--- config.mk ---
export PLATFORM = ihp-sg13g2
export DESIGN_NAME = fb_port_arbiter
export DESIGN_NICKNAME = d
export VERILOG_FILES = /design/src/rtl/fb_pkg.sv /design/src/rtl/fb_clear_engine.sv /design/src/rtl/fb_port_arbiter.sv
export SDC_FILE = /design/constraint.sdc
export NUM_CORES = 1
export LEC_CHECK = 0
export BUFFER_PORTS_ARGS = -buffer_cell sg13g2_buf_1
export CAP_MARGIN = 20
export CELL_PAD_IN_SITES_DETAIL_PLACEMENT = 1
export CELL_PAD_IN_SITES_GLOBAL_PLACEMENT = 2
export CORE_UTILIZATION = 28
export CTS_BUF_LIST = sg13g2_buf_2 sg13g2_buf_4 sg13g2_buf_8
export DETAILED_ROUTE_END_ITERATION = 16
export MAX_ROUTING_LAYER = Metal4
export PLACE_DENSITY_LB_ADDON = 0.1
export SLEW_MARGIN = 25
export SYNTH_ARGS = -nofsm -noshare
export SYNTH_HDL_FRONTEND = slang
export SYNTH_SLANG_ARGS = --single-unit
--- constraint.sdc ---
create_clock -name clk -period 1.1 [get_ports clk]
set_input_delay 0.165 -clock clk [delete_from_list [all_inputs] [get_ports clk]]
set_output_delay 0.165 -clock clk [all_outputs]
set_load 0.02 [all_outputs]
--- src/rtl/fb_pkg.sv ---
// Shared framebuffer constants and the port-A FSM state type.
package fb_pkg;

  localparam int FB_W     = 160;
  localparam int FB_H     = 144;
  localparam int FB_DEPTH = FB_W * FB_H;
  localparam int ADDR_W   = 15;
  localparam int PIX_W    = 2;

  typedef enum logic {
    IDLE  = 1'b0,
    CLEAR = 1'b1
  } fb_state_e;

endpackage

--- src/rtl/fb_clear_engine.sv ---
// Clear engine: fills every framebuffer address with one latched value,
// one write per cycle, then pulses done for a single cycle.
module fb_clear_engine
  import fb_pkg::*;
(
  input  logic              clk,
  input  logic              rst_n,
  input  logic              start_i,
  input  logic [PIX_W-1:0]  val_i,
  output logic              busy_o,
  output logic              done_o,
  output logic [ADDR_W-1:0] addr_o,
  output logic [PIX_W-1:0]  data_o
);

  localparam logic [ADDR_W-1:0] LAST_ADDR = ADDR_W'(FB_DEPTH - 1);

  fb_state_e         state_q, state_d;
  logic [ADDR_W-1:0] cnt_q, cnt_d;
  logic [PIX_W-1:0]  val_q, val_d;
  logic              done_q, done_d;

  // State, write counter, fill value and done pulse registers.
  always_ff @(posedge clk or negedge rst_n) begin
    if (!rst_n) begin
      state_q <= IDLE;
      cnt_q   <= '0;
      val_q   <= '0;
      done_q  <= 1'b0;
    end else begin
      state_q <= state_d;
      cnt_q   <= cnt_d;
      val_q   <= val_d;
      done_q  <= done_d;
    end
  end

  // Next state: a start in IDLE latches the fill value; CLEAR walks the
  // address space and drops back to IDLE after the last address is written.
  always_comb begin
    state_d = state_q;
    cnt_d   = cnt_q;
    val_d   = val_q;
    done_d  = 1'b0;
    case (state_q)
      IDLE: begin
        if (start_i) begin
          state_d = CLEAR;
          cnt_d   = '0;
          val_d   = val_i;
        end
      end
      CLEAR: begin
        if (cnt_q == LAST_ADDR) begin
          state_d = IDLE;
          cnt_d   = '0;
          done_d  = 1'b1;
        end else begin
          cnt_d = cnt_q + 1'b1;
        end
      end
      default: state_d = IDLE;
    endcase
  end

  assign busy_o = (state_q == CLEAR);
  assign done_o = done_q;
  assign addr_o = cnt_q;
  assign data_o = val_q;

endmodule

--- src/rtl/fb_port_arbiter.sv ---
// Framebuffer port-A owner: arbitrates PPU writes and host accesses,
// hands the port to the clear engine while it runs, and returns host reads.
module fb_port_arbiter
  import fb_pkg::*;
#(
  parameter int RD_LAT     = 1,
  parameter int STARVE_MAX = 8
)(
  input  logic              clk,
  input  logic              rst_n,
  input  logic              ppu_valid,
  output logic              ppu_ready,
  input  logic [ADDR_W-1:0] ppu_addr,
  input  logic [PIX_W-1:0]  ppu_pix,
  input  logic              host_req,
  input  logic              host_we,
  input  logic [ADDR_W-1:0] host_addr,
  input  logic [PIX_W-1:0]  host_wdata,
  output logic              host_gnt,
  output logic              host_rvalid,
  output logic [PIX_W-1:0]  host_rdata,
  input  logic              clr_start,
  input  logic [PIX_W-1:0]  clr_val,
  output logic              clr_busy,
  output logic              clr_done,
  output logic              fb_cea,
  output logic              fb_wrea,
  output logic [ADDR_W-1:0] fb_ada,
  output logic [PIX_W-1:0]  fb_dina,
  input  logic [PIX_W-1:0]  fb_douta,
  output logic              fb_ocea,
  output logic              fb_reseta
);

  localparam int                SC_W       = $clog2(STARVE_MAX + 1);
  localparam logic [ADDR_W-1:0] DEPTH_A    = ADDR_W'(FB_DEPTH);
  localparam logic [SC_W-1:0]   STARVE_LIM = SC_W'(STARVE_MAX);

  logic [ADDR_W-1:0] clr_addr;
  logic [PIX_W-1:0]  clr_data;
  logic              forced;
  logic [SC_W-1:0]   starve_q, starve_d;
  logic [RD_LAT-1:0] rd_vld_q, rd_oor_q;
  logic [PIX_W-1:0]  rdata_q;
  logic              rd_ret;
  logic [PIX_W-1:0]  rd_ret_data;

  fb_clear_engine u_clear (
    .clk     (clk),
    .rst_n   (rst_n),
    .start_i (clr_start),
    .val_i   (clr_val),
    .busy_o  (clr_busy),
    .done_o  (clr_done),
    .addr_o  (clr_addr),
    .data_o  (clr_data)
  );

  assign fb_ocea   = 1'b1;
  assign fb_reseta = 1'b0;

  // Port-A arbitration and RAM drive; out-of-range accesses are handshaken
  // but never enable the RAM.
  always_comb begin
    forced    = 1'b0;
    ppu_ready = 1'b0;
    host_gnt  = 1'b0;
    fb_cea    = 1'b0;
    fb_wrea   = 1'b0;
    fb_ada    = '0;
    fb_dina   = '0;
    if (clr_busy) begin
      fb_cea  = 1'b1;
      fb_wrea = 1'b1;
      fb_ada  = clr_addr;
      fb_dina = clr_data;
    end else begin
      forced    = host_req && (starve_q == STARVE_LIM);
      ppu_ready = ppu_valid && !forced;
      host_gnt  = host_req && !ppu_ready;
      if (ppu_ready) begin
        fb_cea  = (ppu_addr < DEPTH_A);
        fb_wrea = 1'b1;
        fb_ada  = ppu_addr;
        fb_dina = ppu_pix;
      end else if (host_gnt) begin
        fb_cea  = (host_addr < DEPTH_A);
        fb_wrea = host_we;
        fb_ada  = host_addr;
        fb_dina = host_wdata;
      end
    end
  end

  // Starvation count: consecutive denied host cycles, saturating at the limit
  // so a host left waiting through a clear is forced in right afterwards.
  always_comb begin
    starve_d = '0;
    if (host_req && !host_gnt) begin
      starve_d = (starve_q == STARVE_LIM) ? starve_q : starve_q + 1'b1;
    end
  end

  // Starvation counter register.
  always_ff @(posedge clk or negedge rst_n) begin
    if (!rst_n) begin
      starve_q <= '0;
    end else begin
      starve_q <= starve_d;
    end
  end

  // Read-return pipeline: tracks each granted host read, and whether it was
  // out of range, until the RAM data is due.
  always_ff @(posedge clk or negedge rst_n) begin
    if (!rst_n) begin
      rd_vld_q <= '0;
      rd_oor_q <= '0;
    end else begin
      rd_vld_q[0] <= host_gnt && !host_we;
      rd_oor_q[0] <= !(host_addr < DEPTH_A);
      for (int i = 1; i < RD_LAT; i++) begin
        rd_vld_q[i] <= rd_vld_q[i-1];
        rd_oor_q[i] <= rd_oor_q[i-1];
      end
    end
  end

  assign rd_ret      = rd_vld_q[RD_LAT-1];
  assign rd_ret_data = rd_oor_q[RD_LAT-1] ? '0 : fb_douta;
  assign host_rvalid = rd_ret;
  assign host_rdata  = rd_ret ? rd_ret_data : rdata_q;

  // Hold the last returned read value between returns.
  always_ff @(posedge clk or negedge rst_n) begin
    if (!rst_n) begin
      rdata_q <= '0;
    end else if (rd_ret) begin
      rdata_q <= rd_ret_data;
    end
  end

endmodule
==> metrics.yaml, run 1 <==
run_status:
  outcome: "finished, violations left"
  violations: "negative setup slack"
clock_network:
  cts_buffers: 5
  ctsRootBufferMaster: "buf_4"
  cts.clk_slew.worst_paths_ns: 0.05
  clock_latency_ns: 0.20
  cts_max_level: 2
  cts_tree: "done"
  cts_sinks: 27
  clockBufferDepth: 2
yosys:
  yosys_register_bits: 27
  yosysUniqueCellTypes: 29
  syn-instance-count: 261
  synthFlopType: "dfrbpq_1"
  seq_area_frac_synth: 0.382
  syn_area_um2: 3470
  synth_fp_nets: 305
  yosys_warnings: 1
  postSynthAreaPerCell_um2: 13.3
critical_path:
  worstSetupPathType: "reg -> out"
  crit_path_top_delay_cell: "dfrbpq_1"
  critPathArrivalTime_ns: 1.21
  path_cells: "nand2b_2 > buf_2 > or4_1 > buf_4 > a21o_1 > a21o_1 > buf_2"
  worstPathMaxFanout: 3
  critPathTopFamily: "simple AND/OR/NAND/NOR gates"
  crit_path_start: "starve_q[2]"
  worstSetupStartpointType: "flip-flop"
  required_ns: 0.94
  r2r-start: "starve_q[2]"
  cp_num_buf_inv: 3
  endpoint_kind: "output port"
  crit_path_max_incr_delay_ns: 0.18
min_path:
  hp-class: "in -> reg"
  worstHoldStart: "host_we"
cells_and_area:
  final_nets: 414
  n_fill_cell: 931
  n_antenna_cell: 0
  final-instance-count-excl-fill: 369
  mostFrequentLayoutCell: "buf_1"
  area_growth_pct: 31.4
  fin_util: 0.375
  most-common-layout-cells: "buf_1 (77), buf_2 (35), nand3_1 (28)"
  drive_above_1_share: 0.192
die:
  initial_core_util: 0.285
  die_h_um: 146
  chipWidth_um: 146
  rows: 29
  coreArea_um2: 12200
  die-area_um2: 21400
  top_level_ports: 72
  tap_cells: 0
power:
  clkPwrFrac: 0.131
  leakage_nw: 460
  power_frac_comb: 0.310
  switchingPower_uw: 827
  irDropWorstVdd_mv: 4.70
  power.density_nw_per_um2: 652
  p_int_mw: 2.14
  seq_power_share: 0.559
  swShare: 0.278
routing:
  wl_per_cell_um: 27.2
  drc: 0
  vias_per_cell: 5.76
  ant_nets: 0
  routed_wl_um: 10100
  drt_pass1_iterations: 4
  num_vias: 2124
  drt_iter0_drc: 84
grt:
  grt_pass1_vias: 2356
  antenna_found_initial: 0
  grt_use_total: 0.0892
  grt_max_degree: 9
  overflow: 0
  grt_pass1_wl_um: 15600
sta:
  tightest_slew_ns: 0.227
  maxSlewViolCount: 0
  max_freq_ghz: 0.728
  slew_headroom: 0.909
  drv_fanout: 0
  skew_ns: 0.00322
  setup_violations: 21
  hold_violations: 0
  fin_crit_ns: 1.37
  fin_crit_sh: 1.25
  rsz0062_at_grt: "true"
  finalWorstSetupSlack_ns: -0.274
placement:
  dp_hpwl_um: 8120
  place_inst: 360
  gp_congestion: 0.635
  port_buffers: 69
  place_ws_ns: -0.0877
flow_run:
  cap_violations: 0
==> metal layers <==
metal / wire length (µm) / global-route usage / vias up
Metal4: 84 / 0 / 0
Metal2: 5580 / 0.165 / 968
Metal1: - / - / 1141
Metal3: 4390 / 0.0998 / 15
Metal5: 0 / - / -
==> through the flow <==
step                total power [mW]  area (µm²)  hold WS (ns)  setup TNS (ns)
floorplan                       2.19        3470         0.223               0
global placement                2.51        4230         0.297          -0.681
detailed placement              2.52        4230         0.303          -0.852
CTS                             2.95        4460        0.0861           -5.45
global route                    3.15        4560        0.0965           -7.52
finish                          2.97        4560         0.108           -5.24
==> cells by family after synthesis <==
| logic type | synth area share |
|---|---|
| other | 0.00419 |
| flip-flops | 0.382 |
| AND/OR/NAND/NOR | 0.288 |
| multiplexers | 0.0157 |
| XOR/XNOR | 0.0167 |
| buffers and inverters | 0.0947 |
| AO/OA/AOI/OAI | 0.199 |
==> registers in the layout (all words and copies together) (netlist names) <==
| signal | cells |
|---|---|
| rdata_q | 2 |
| u_clear.done_o | 1 |
| u_clear.addr_o | 15 |
| u_clear.data_o | 2 |
| starve_q | 4 |
| u_clear.busy_o | 1 |
| rd_oor_q | 1 |
| host_rvalid | 1 |
==> Yosys cell counts, types with 2 or more instances <==
library cell	count	area [µm²]
xnor2_1	2	29.0
nand2b_1	2	18.1
nor3_1	5	45.4
a21oi_1	34	308
buf_1	15	109
nand3_1	28	254
dfrbpq_1	27	1320
inv_1	22	120
buf_8	2	47.2
or2_1	2	18.1
mux2_1	3	54.4
nor2b_1	6	54.4
nand4_1	9	98.0
buf_2	5	45.4
xor2_1	2	29.0
and4_1	3	43.5
a21o_1	4	50.8
nand2_1	14	102
a221oi_1	2	29.0
o21ai_1	14	127
nor2_1	15	109
and2_1	23	209
a22oi_1	16	174
==> cell type report <==
type	instances	area, µm²	area share
Clock buffer	5	72.6	0.0159
Clock inverter	1	5.44	0.00119
Inverter	23	127	0.0279
Multi-Input combinational cell	187	1880	0.413
Sequential cell	27	1320	0.291
Tie cell	2	14.5	0.00319
Timing Repair Buffer	124	1130	0.249
==> worst register-to-register path, stage delays in order (launching register included) <==
cell,delay [ns]
dfrbpq_1,0.18
nand2b_2,0.11
buf_2,0.09
or4_1,0.18
buf_4,0.10
buf_8,0.08
a21oi_1,0.14
nor3_1,0.08
==> power groups by stage <==
| stage | Sequential, mW | Clock [mW] | Combinational [mW] |
|---|---|---|---|
| floorplan | 1.68 | 0 | 0.512 |
| global placement | 1.68 | 0 | 0.835 |
| detailed placement | 1.68 | 0 | 0.837 |
| CTS | 1.66 | 0.411 | 0.882 |
| global route | 1.68 | 0.441 | 1.03 |
| finish | 1.66 | 0.390 | 0.921 |
==> path summary, 6_finish.rpt <==
path	endpoint	slack (ns)	cells past startpoint
max	fb_wrea	-0.27	7
min	host_rvalid	0.11	2
max reg2reg	starve_q[1]	0.01	7
min reg2reg	u_clear.addr_o[8]	0.32	2
max in group asynchronous	u_clear.addr_o[12]	0.57	2
min in group asynchronous	u_clear.busy_o	0.31	1
==> what timing repair did <==
| action | CTS | global route |
|---|---|---|
| endpoints found under the setup margin | 27 | 32 |
| hold buffers | 0 | 0 |
| gates resized for setup | 34 | 18 |
| setup buffers | 3 | 2 |
| pin swaps | 6 | 9 |
| gates cloned | 0 | 0 |
(Power assumes the default switching activity.)
==> run 2, diff against run 1 <==
ABC_AREA = 1   (was default)
CORE_UTILIZATION = 27   (was 28)
==> run 2 against run 1 <==
- the flow still finishes with violations (negative setup slack)
- non-clock buffer count rose by 17
- clock power rose by 14%
- worst setup slack got worse by 0.11 ns
- power rose by 2.9%
- clock-buffer cell count rose by 2
- first-iteration DRC count rose by 8.3%
- final cell count fell by 5.1%
- clock skew rose by 0.0024 ns
- highest routed layer unchanged
==> metrics.yaml, run 2 <==
die:
  initial_core_util: 0.283  # -0.00213
  coreArea_um2: 10000  # -17%
  die-area_um2: 18900  # -11%
  die_h_um: 138  # -5.9%
  top_level_ports: 72  # unchanged
  tap_cells: 0  # unchanged
  chipWidth_um: 138  # -5.9%
  rows: 26  # -10%
power:
  p_int_mw: 2.20  # +2.7%
  fin_total_pwr_mw: 3.06  # +2.9%
  power.density_nw_per_um2: 736  # +13%
  irDropWorstVdd_mv: 5.16  # +9.7%
  swShare: 0.280  # +0.00105
  switchingPower_uw: 854  # +3.3%
  power_frac_comb: 0.305  # -0.005
  leakage_nw: 352  # -24%
  seq_power_share: 0.550  # -0.009
  clkPwrFrac: 0.146  # +0.015
min_path:
  whs_path_depth: 2  # unchanged
  worstHoldStart: "host_we"
  hold_end: "host_rvalid"
  hp-class: "in -> reg"
cells_and_area:
  most-common-layout-cells: "buf_1 (104), buf_2 (30), inv_1 (27)"
  drive_above_1_share: 0.223  # +0.0304
  n_antenna_cell: 0  # unchanged
  final_nets: 393  # -5.1%
  largest_reg_flops: 15  # unchanged
  area_growth_pct: 46.0
  mostFrequentLayoutCell: "buf_1"
critical_path:
  crit_top_cell: "nor2_2"
  critPathTopFamily: "simple AND/OR/NAND/NOR gates"
  reg2reg_slack_ns: 0.01  # about the same
  crit_path_start: "starve_q[0]"
  path_cells: "nor2_2 > nand4_1 > nand2_1 > inv_2 > nor2_2 > inv_2 > nor2_2 > buf_2 > a22oi_1 > o21ai_1 > buf_2"
  critPathArrivalTime_ns: 1.31  # +0.10 ns
  crit_path_top_delay_cell: "dfrbpq_2"
  crit_path_max_incr_delay_ns: 0.19  # about the same
  worstPathMaxFanout: 4  # +1
  worstRegToRegCells: 8  # +1
  required_ns: 0.94  # about the same
  r2r-start: "u_clear.addr_o[1]"
  worstSetupPathType: "reg -> out"
  reg2reg_to: "u_clear.addr_o[14]"
  worstSetupStartpointType: "flip-flop"
  endpoint_kind: "output port"
  cp_num_buf_inv: 4  # +1
yosys:
  synth_compound_area_frac: 0.189  # -0.0101
  synthFlopType: "dfrbpq_1"
  synth_area_leaders: "dfrbpq_1 (47%), o21ai_1 (7.3%), nand2_1 (6.6%)"
  syn-instance-count: 208  # -20%
  postSynthAreaPerCell_um2: 13.7  # +3.0%
  synth_simple_gate_area_share: 0.242  # -0.0466
  synth_fp_nets: 252  # -17%
  seq_area_frac_synth: 0.465  # +0.0835
  synth_comb_area_leader: "simple AND/OR/NAND/NOR gates"
  syn_area_um2: 2840  # -18%
  synth.top_cell.area_share: 0.465  # +0.0835
  synthMuxAreaShare: 0.0128  # -0.00294
  ys_top_cells_by_count: "inv_1 (30), dfrbpq_1 (27), nand2_1 (26)"
  synth_xor_area_frac: 0.00510  # -0.0116
  yosysUniqueCellTypes: 24  # -17%
  yosys_warnings: 1  # unchanged
  synth_top_area_cell: "dfrbpq_1"
  yosys_register_bits: 27  # unchanged
  synth.most_common_cell: "inv_1"
sta:
  max_freq_ghz: 0.676  # -7.2%
  maxSlewViolCount: 0  # unchanged
  rsz0062_at_grt: "true"
  tightest_slew_ns: 0.232  # +0.00505 ns
  fin_crit_sh: 1.35  # +0.0962
  finalWorstSetupSlack_ns: -0.380  # -0.106 ns
  hold_violations: 0  # unchanged
  drv_fanout: 0  # unchanged
  fin_crit_ns: 1.48  # +0.106 ns
  setup_violations: 21  # unchanged
  slew_headroom: 0.907  # -0.00201
  skew_ns: 0.00566  # +0.00245 ns
placement:
  dp_hpwl_um: 6940  # -15%
  port_buffers: 69  # unchanged
  gp_congestion: 0.694  # +9.3%
  place_ws_ns: -0.212  # -0.124 ns
routing:
  drt_iter0_drc: 91  # +8.3%
  drc: 0  # unchanged
  ant_nets: 0  # unchanged
  routed_wl_um: 8570  # -15%
  wl_per_cell_um: 24.5  # -10%
  vias_per_cell: 5.16  # -10%
  drt_pass1_iterations: 4  # unchanged
  num_vias: 1807  # -15%
grt:
  grt_pass1_wl_um: 13400  # -14%
  overflow: 0  # unchanged
  antenna_found_initial: 0  # unchanged
  grt_max_degree: 9  # unchanged
  grt_use_total: 0.0872  # -0.00202
  grt_pass1_vias: 2014  # -15%
run_status:
  outcome: "finished, violations left"
  violations: "negative setup slack"
clock_network:
  cts.clk_slew.worst_paths_ns: 0.05  # about the same
  clockBufferDepth: 2  # unchanged
  cts_tree: "done"
  clock_latency_ns: 0.20  # about the same
  cts_sinks: 27  # unchanged
  ctsRootBufferMaster: "buf_4"
  cts_max_level: 2  # unchanged
  cts_buffers: 5  # unchanged
  hold_buffers: 0  # unchanged
flow_run:
  cap_violations: 0  # unchanged
-- run 2: logic make-up after synthesis --
| group | count (synthesis) |
|---|---|
| simple gates | 82 |
| other cells | 2 |
| flops | 27 |
| compound gates | 55 |
| xor+xnor | 1 |
| buf+inv | 39 |
| mux | 2 |
-- run 2: per-stage QoR --
stage | setup TNS (ns) | hold slack, ns | instances | utilization | instance area [µm²]
final | -6.86 | 0.0987 | 350 | 0.414 | 4150
after global routing | -10.30 | 0.0836 | 350 | 0.414 | 4150
after CTS | -6.78 | 0.0840 | 342 | 0.400 | 4020
after detailed placement | -3.01 | 0.303 | 321 | 0.370 | 3720
after global placement | -2.17 | 0.294 | 321 | 0.370 | 3720
after floorplan | -1.14 | 0.221 | 208 | - | 2860
-- run 2: power groups by stage --
stage | logic [mW] | clock network (mW) | registers (mW)
floorplan | 0.460 | 0 | 1.68
detailed placement | 0.791 | 0 | 1.69
finish | 0.932 | 0.445 | 1.68
CTS | 0.877 | 0.460 | 1.68
global placement | 0.787 | 0 | 1.68
global route | 1.04 | 0.505 | 1.69
-- run 2: cell type report --
| type | instances | area [µm²] |
|---|---|---|
| tie | 2 | 14.5 |
| clock buffer | 7 | 90.7 |
| sequential | 27 | 1330 |
| clock inverter | 1 | 5.44 |
| inverter | 32 | 189 |
| multi-input combinational | 140 | 1330 |
| timing repair buffer | 141 | 1190 |
| fill | 786 | 5890 |
-- run 2: worst max path at each step --
stage | end | slack (ns) | depth (start not counted)
after global placement | fb_ada[9] | -0.16 | 11
after floorplan | fb_ada[10] | -0.11 | 9
after CTS | fb_ada[9] | -0.39 | 11
after global routing | fb_ada[9] | -0.54 | 11
final | fb_ada[9] | -0.38 | 11
after detailed placement | fb_ada[9] | -0.21 | 11
-- run 2: per-layer routing --
layer | GRT usage | vias to the layer above | wire length [µm]
Metal1 | - | 1001 | -
Metal2 | 0.154 | 800 | 4580
Metal3 | 0.103 | 6 | 3970
Metal4 | 0 | 0 | 18
Metal5 | - | - | 0
-- run 2: what timing repair did --
item                                   in CTS  in global routing
pin swaps                                  11                 10
setup endpoints to repair                  26                 34
setup buffers                              15                 12
resized for setup                          36                 17
endpoints found under the hold margin       0                  0
==> run 3, diff against run 2 <==
CORE_UTILIZATION = 26   (was 27)
CTS_BUF_LIST = default   (was sg13g2_buf_2 sg13g2_buf_4 sg13g2_buf_8)
==> run 3 against run 2 <==
- the run still ends with negative setup slack unresolved
- via count is 4.5% lower
- hold slack better by 0.0098 ns
- register-to-register slack is essentially flat
- routed wire length down 4.4%
- power down 2.8%
- die area increased by 2.9%
==> metrics.yaml, run 3 (same netlist as run 2, synthesis figures left out) <==
critical_path:
  worstPathMaxFanout: 3  # -1
  critPathArrivalTime_ns: 1.28  # -0.03 ns
  worstRegToRegCells: 8  # unchanged
  worstSetupStartpointType: "flip-flop"
  required_ns: 0.94  # about the same
  reg2reg_slack_ns: 0.02  # about the same
  endpoint_kind: "output port"
  worstSetupPathType: "reg -> out"
grt:
  metal2_usage: 0.140  # -0.0137
  antenna_found_initial: 0  # unchanged
  metal4_usage: 0  # unchanged
  grt_max_degree: 9  # unchanged
  grt_use_total: 0.0809  # -0.00633
  overflow: 0  # unchanged
  grt_pass1_wl_um: 12700  # -5.1%
  busiest_layer: "Metal2"
  metal3_usage: 0.0974  # -0.00546
  grt_pass1_vias: 1951  # -3.1%
clock_network:
  cts_max_level: 2  # unchanged
  ctsRootBufferMaster: "buf_4"
  cts_buffers: 5  # unchanged
  cts_sinks: 27  # unchanged
  cts.clk_slew.worst_paths_ns: 0.05  # about the same
  clockBufferDepth: 2  # unchanged
  hold_buffers: 0  # unchanged
  cts_tree: "done"
  clock_latency_ns: 0.19  # about the same
sta:
  tightest_slew_ns: 0.222  # -0.00969 ns
  skew_ns: 0.00456  # -0.00110 ns
  fin_crit_ns: 1.44  # -0.0363 ns
  setup_violations: 21  # unchanged
  timing.setup.tns_ns: -5.96  # +0.899 ns
  hold_slack_ns: 0.109  # +0.00979 ns
  finalWorstSetupSlack_ns: -0.343  # +0.0363 ns
  rsz0062_at_grt: "true"
  maxSlewViolCount: 0  # unchanged
  fin_crit_sh: 1.31  # -0.0330
  slew_headroom: 0.911  # +0.00386
  max_freq_ghz: 0.693  # +2.5%
  hold_violations: 0  # unchanged
  drv_fanout: 0  # unchanged
cells_and_area:
  final_nets: 382  # -2.8%
  fin_util: 0.392  # -0.0211
  mostFrequentLayoutCell: "buf_1"
  most-common-layout-cells: "buf_1 (92), inv_1 (26), o21ai_1 (23), buf_2 (23), nand2_1 (19)"
  n_antenna_cell: 0  # unchanged
  area_growth_pct: 46.6
  drive_above_1_share: 0.252  # +0.0294
  largest_reg_flops: 15  # unchanged
  n_fill_cell: 820  # +4.3%
flow_run:
  cap_violations: 0  # unchanged
die:
  die-area_um2: 19500  # +2.9%
  top_level_ports: 72  # unchanged
  tap_cells: 0  # unchanged
  coreArea_um2: 10600  # +5.8%
  die_h_um: 140  # +1.4%
  rows: 27  # +3.8%
  chipWidth_um: 140  # +1.4%
  initial_core_util: 0.268  # -0.0155
run_status:
  violations: "negative setup slack"
  outcome: "finished, violations left"
power:
  switchingPower_uw: 811  # -5.1%
  power_frac_comb: 0.302  # -0.003
  swShare: 0.273  # -0.00657
  leakage_nw: 392  # +12%
  clkPwrFrac: 0.130  # -0.016
  p_int_mw: 2.16  # -1.9%
  irDropWorstVdd_mv: 3.22  # -38%
  seq_power_share: 0.568  # +0.018
  power.density_nw_per_um2: 712  # -3.1%
  fin_total_pwr_mw: 2.97  # -2.8%
min_path:
  whs_path_depth: 2  # unchanged
  hp-class: "in -> reg"
placement:
  port_buffers: 69  # unchanged
  dp_hpwl_um: 6830  # -1.6%
  gp_congestion: 0.632  # -9.0%
routing:
  drt_iter0_drc: 71  # -22%
  drc: 0  # unchanged
  vias_per_cell: 5.12  # -0.86%
  ant_nets: 0  # unchanged
  wl_per_cell_um: 24.3  # -0.69%
  drt_pass1_iterations: 4  # unchanged
  num_vias: 1725  # -4.5%
  routed_wl_um: 8190  # -4.4%
[run 3: cell count changes in the layout (fill, tap and decap cells not counted)]
cell | before | now
inv_2 | 5 | 6
buf_1 | 104 | 92
dfrbpq_1 | 21 | 18
dfrbpq_2 | 6 | 9
nand2_2 | 7 | 9
nand2_1 | 21 | 19
buf_8 | 6 | 12
buf_2 | 30 | 23
a21oi_1 | 12 | 10
inv_1 | 27 | 26
a21oi_2 | 1 | 3
[run 3: critical path: stages (launching register included)]
cell and delay (ns):
dfrbpq_2 0.19, nor2_2 0.06, nand4_1 0.13, nand2_2 0.07, inv_2 0.04, nor2_2 0.05
inv_2 0.04, nor2_2 0.13, inv_4 0.06, buf_4 0.08, o21ai_1 0.10, buf_2 0.13
[run 3: what timing repair did]
| item | CTS | global route |
|---|---|---|
| gates resized for setup | 43 | 21 |
| pin swaps | 12 | 16 |
| setup endpoints to repair | 24 | 30 |
| setup buffers | 7 | 12 |
[run 3: final timing paths]
kind                              startpoint            endpoint
max                              starve_q[1]          fb_ada[14]
min                                  host_we         host_rvalid
max reg2reg                u_clear.addr_o[3]  u_clear.addr_o[14]
min reg2reg                       rdata_q[1]          rdata_q[1]
max in group asynchronous              rst_n         starve_q[3]
min in group asynchronous              rst_n   u_clear.addr_o[5]
[run 3: metal layers]
| layer | wire length (µm) | vias up | share of wire |
|---|---|---|---|
| Metal5 | 0 | - | 0 |
| Metal4 | 46 | 0 | 0.0056 |
| Metal3 | 3750 | 8 | 0.46 |
| Metal2 | 4390 | 746 | 0.54 |
| Metal1 | - | 971 | - |
[run 3: cell type report]
cell class	count	area (µm²)	share of cell area
multi-input combinational	140	1350	0.323
sequential	27	1340	0.321
timing repair buffer	130	1200	0.288
inverter	32	191	0.0457
clock buffer	5	72.6	0.0174
tie	2	14.5	0.00348
clock inverter	1	5.44	0.00130
[run 3: power by group through the flow]
stage / Clock (mW) / Sequential [mW] / Combinational, mW
2_1_floorplan: 0 / 1.68 / 0.460
3_3_place_gp: 0 / 1.68 / 0.781
3_5_place_dp: 0 / 1.68 / 0.782
4_1_cts: 0.402 / 1.68 / 0.863
5_1_grt: 0.435 / 1.70 / 1.01
6_report: 0.386 / 1.69 / 0.899
[run 3: through the flow]
step | cell area, µm² | cells | setup WS, ns
2_1_floorplan | 2860 | 208 | -0.111
3_3_place_gp | 3720 | 316 | -0.129
3_5_place_dp | 3720 | 316 | -0.151
4_1_cts | 4020 | 328 | -0.329
5_1_grt | 4170 | 337 | -0.443
6_report | 4170 | 337 | -0.343
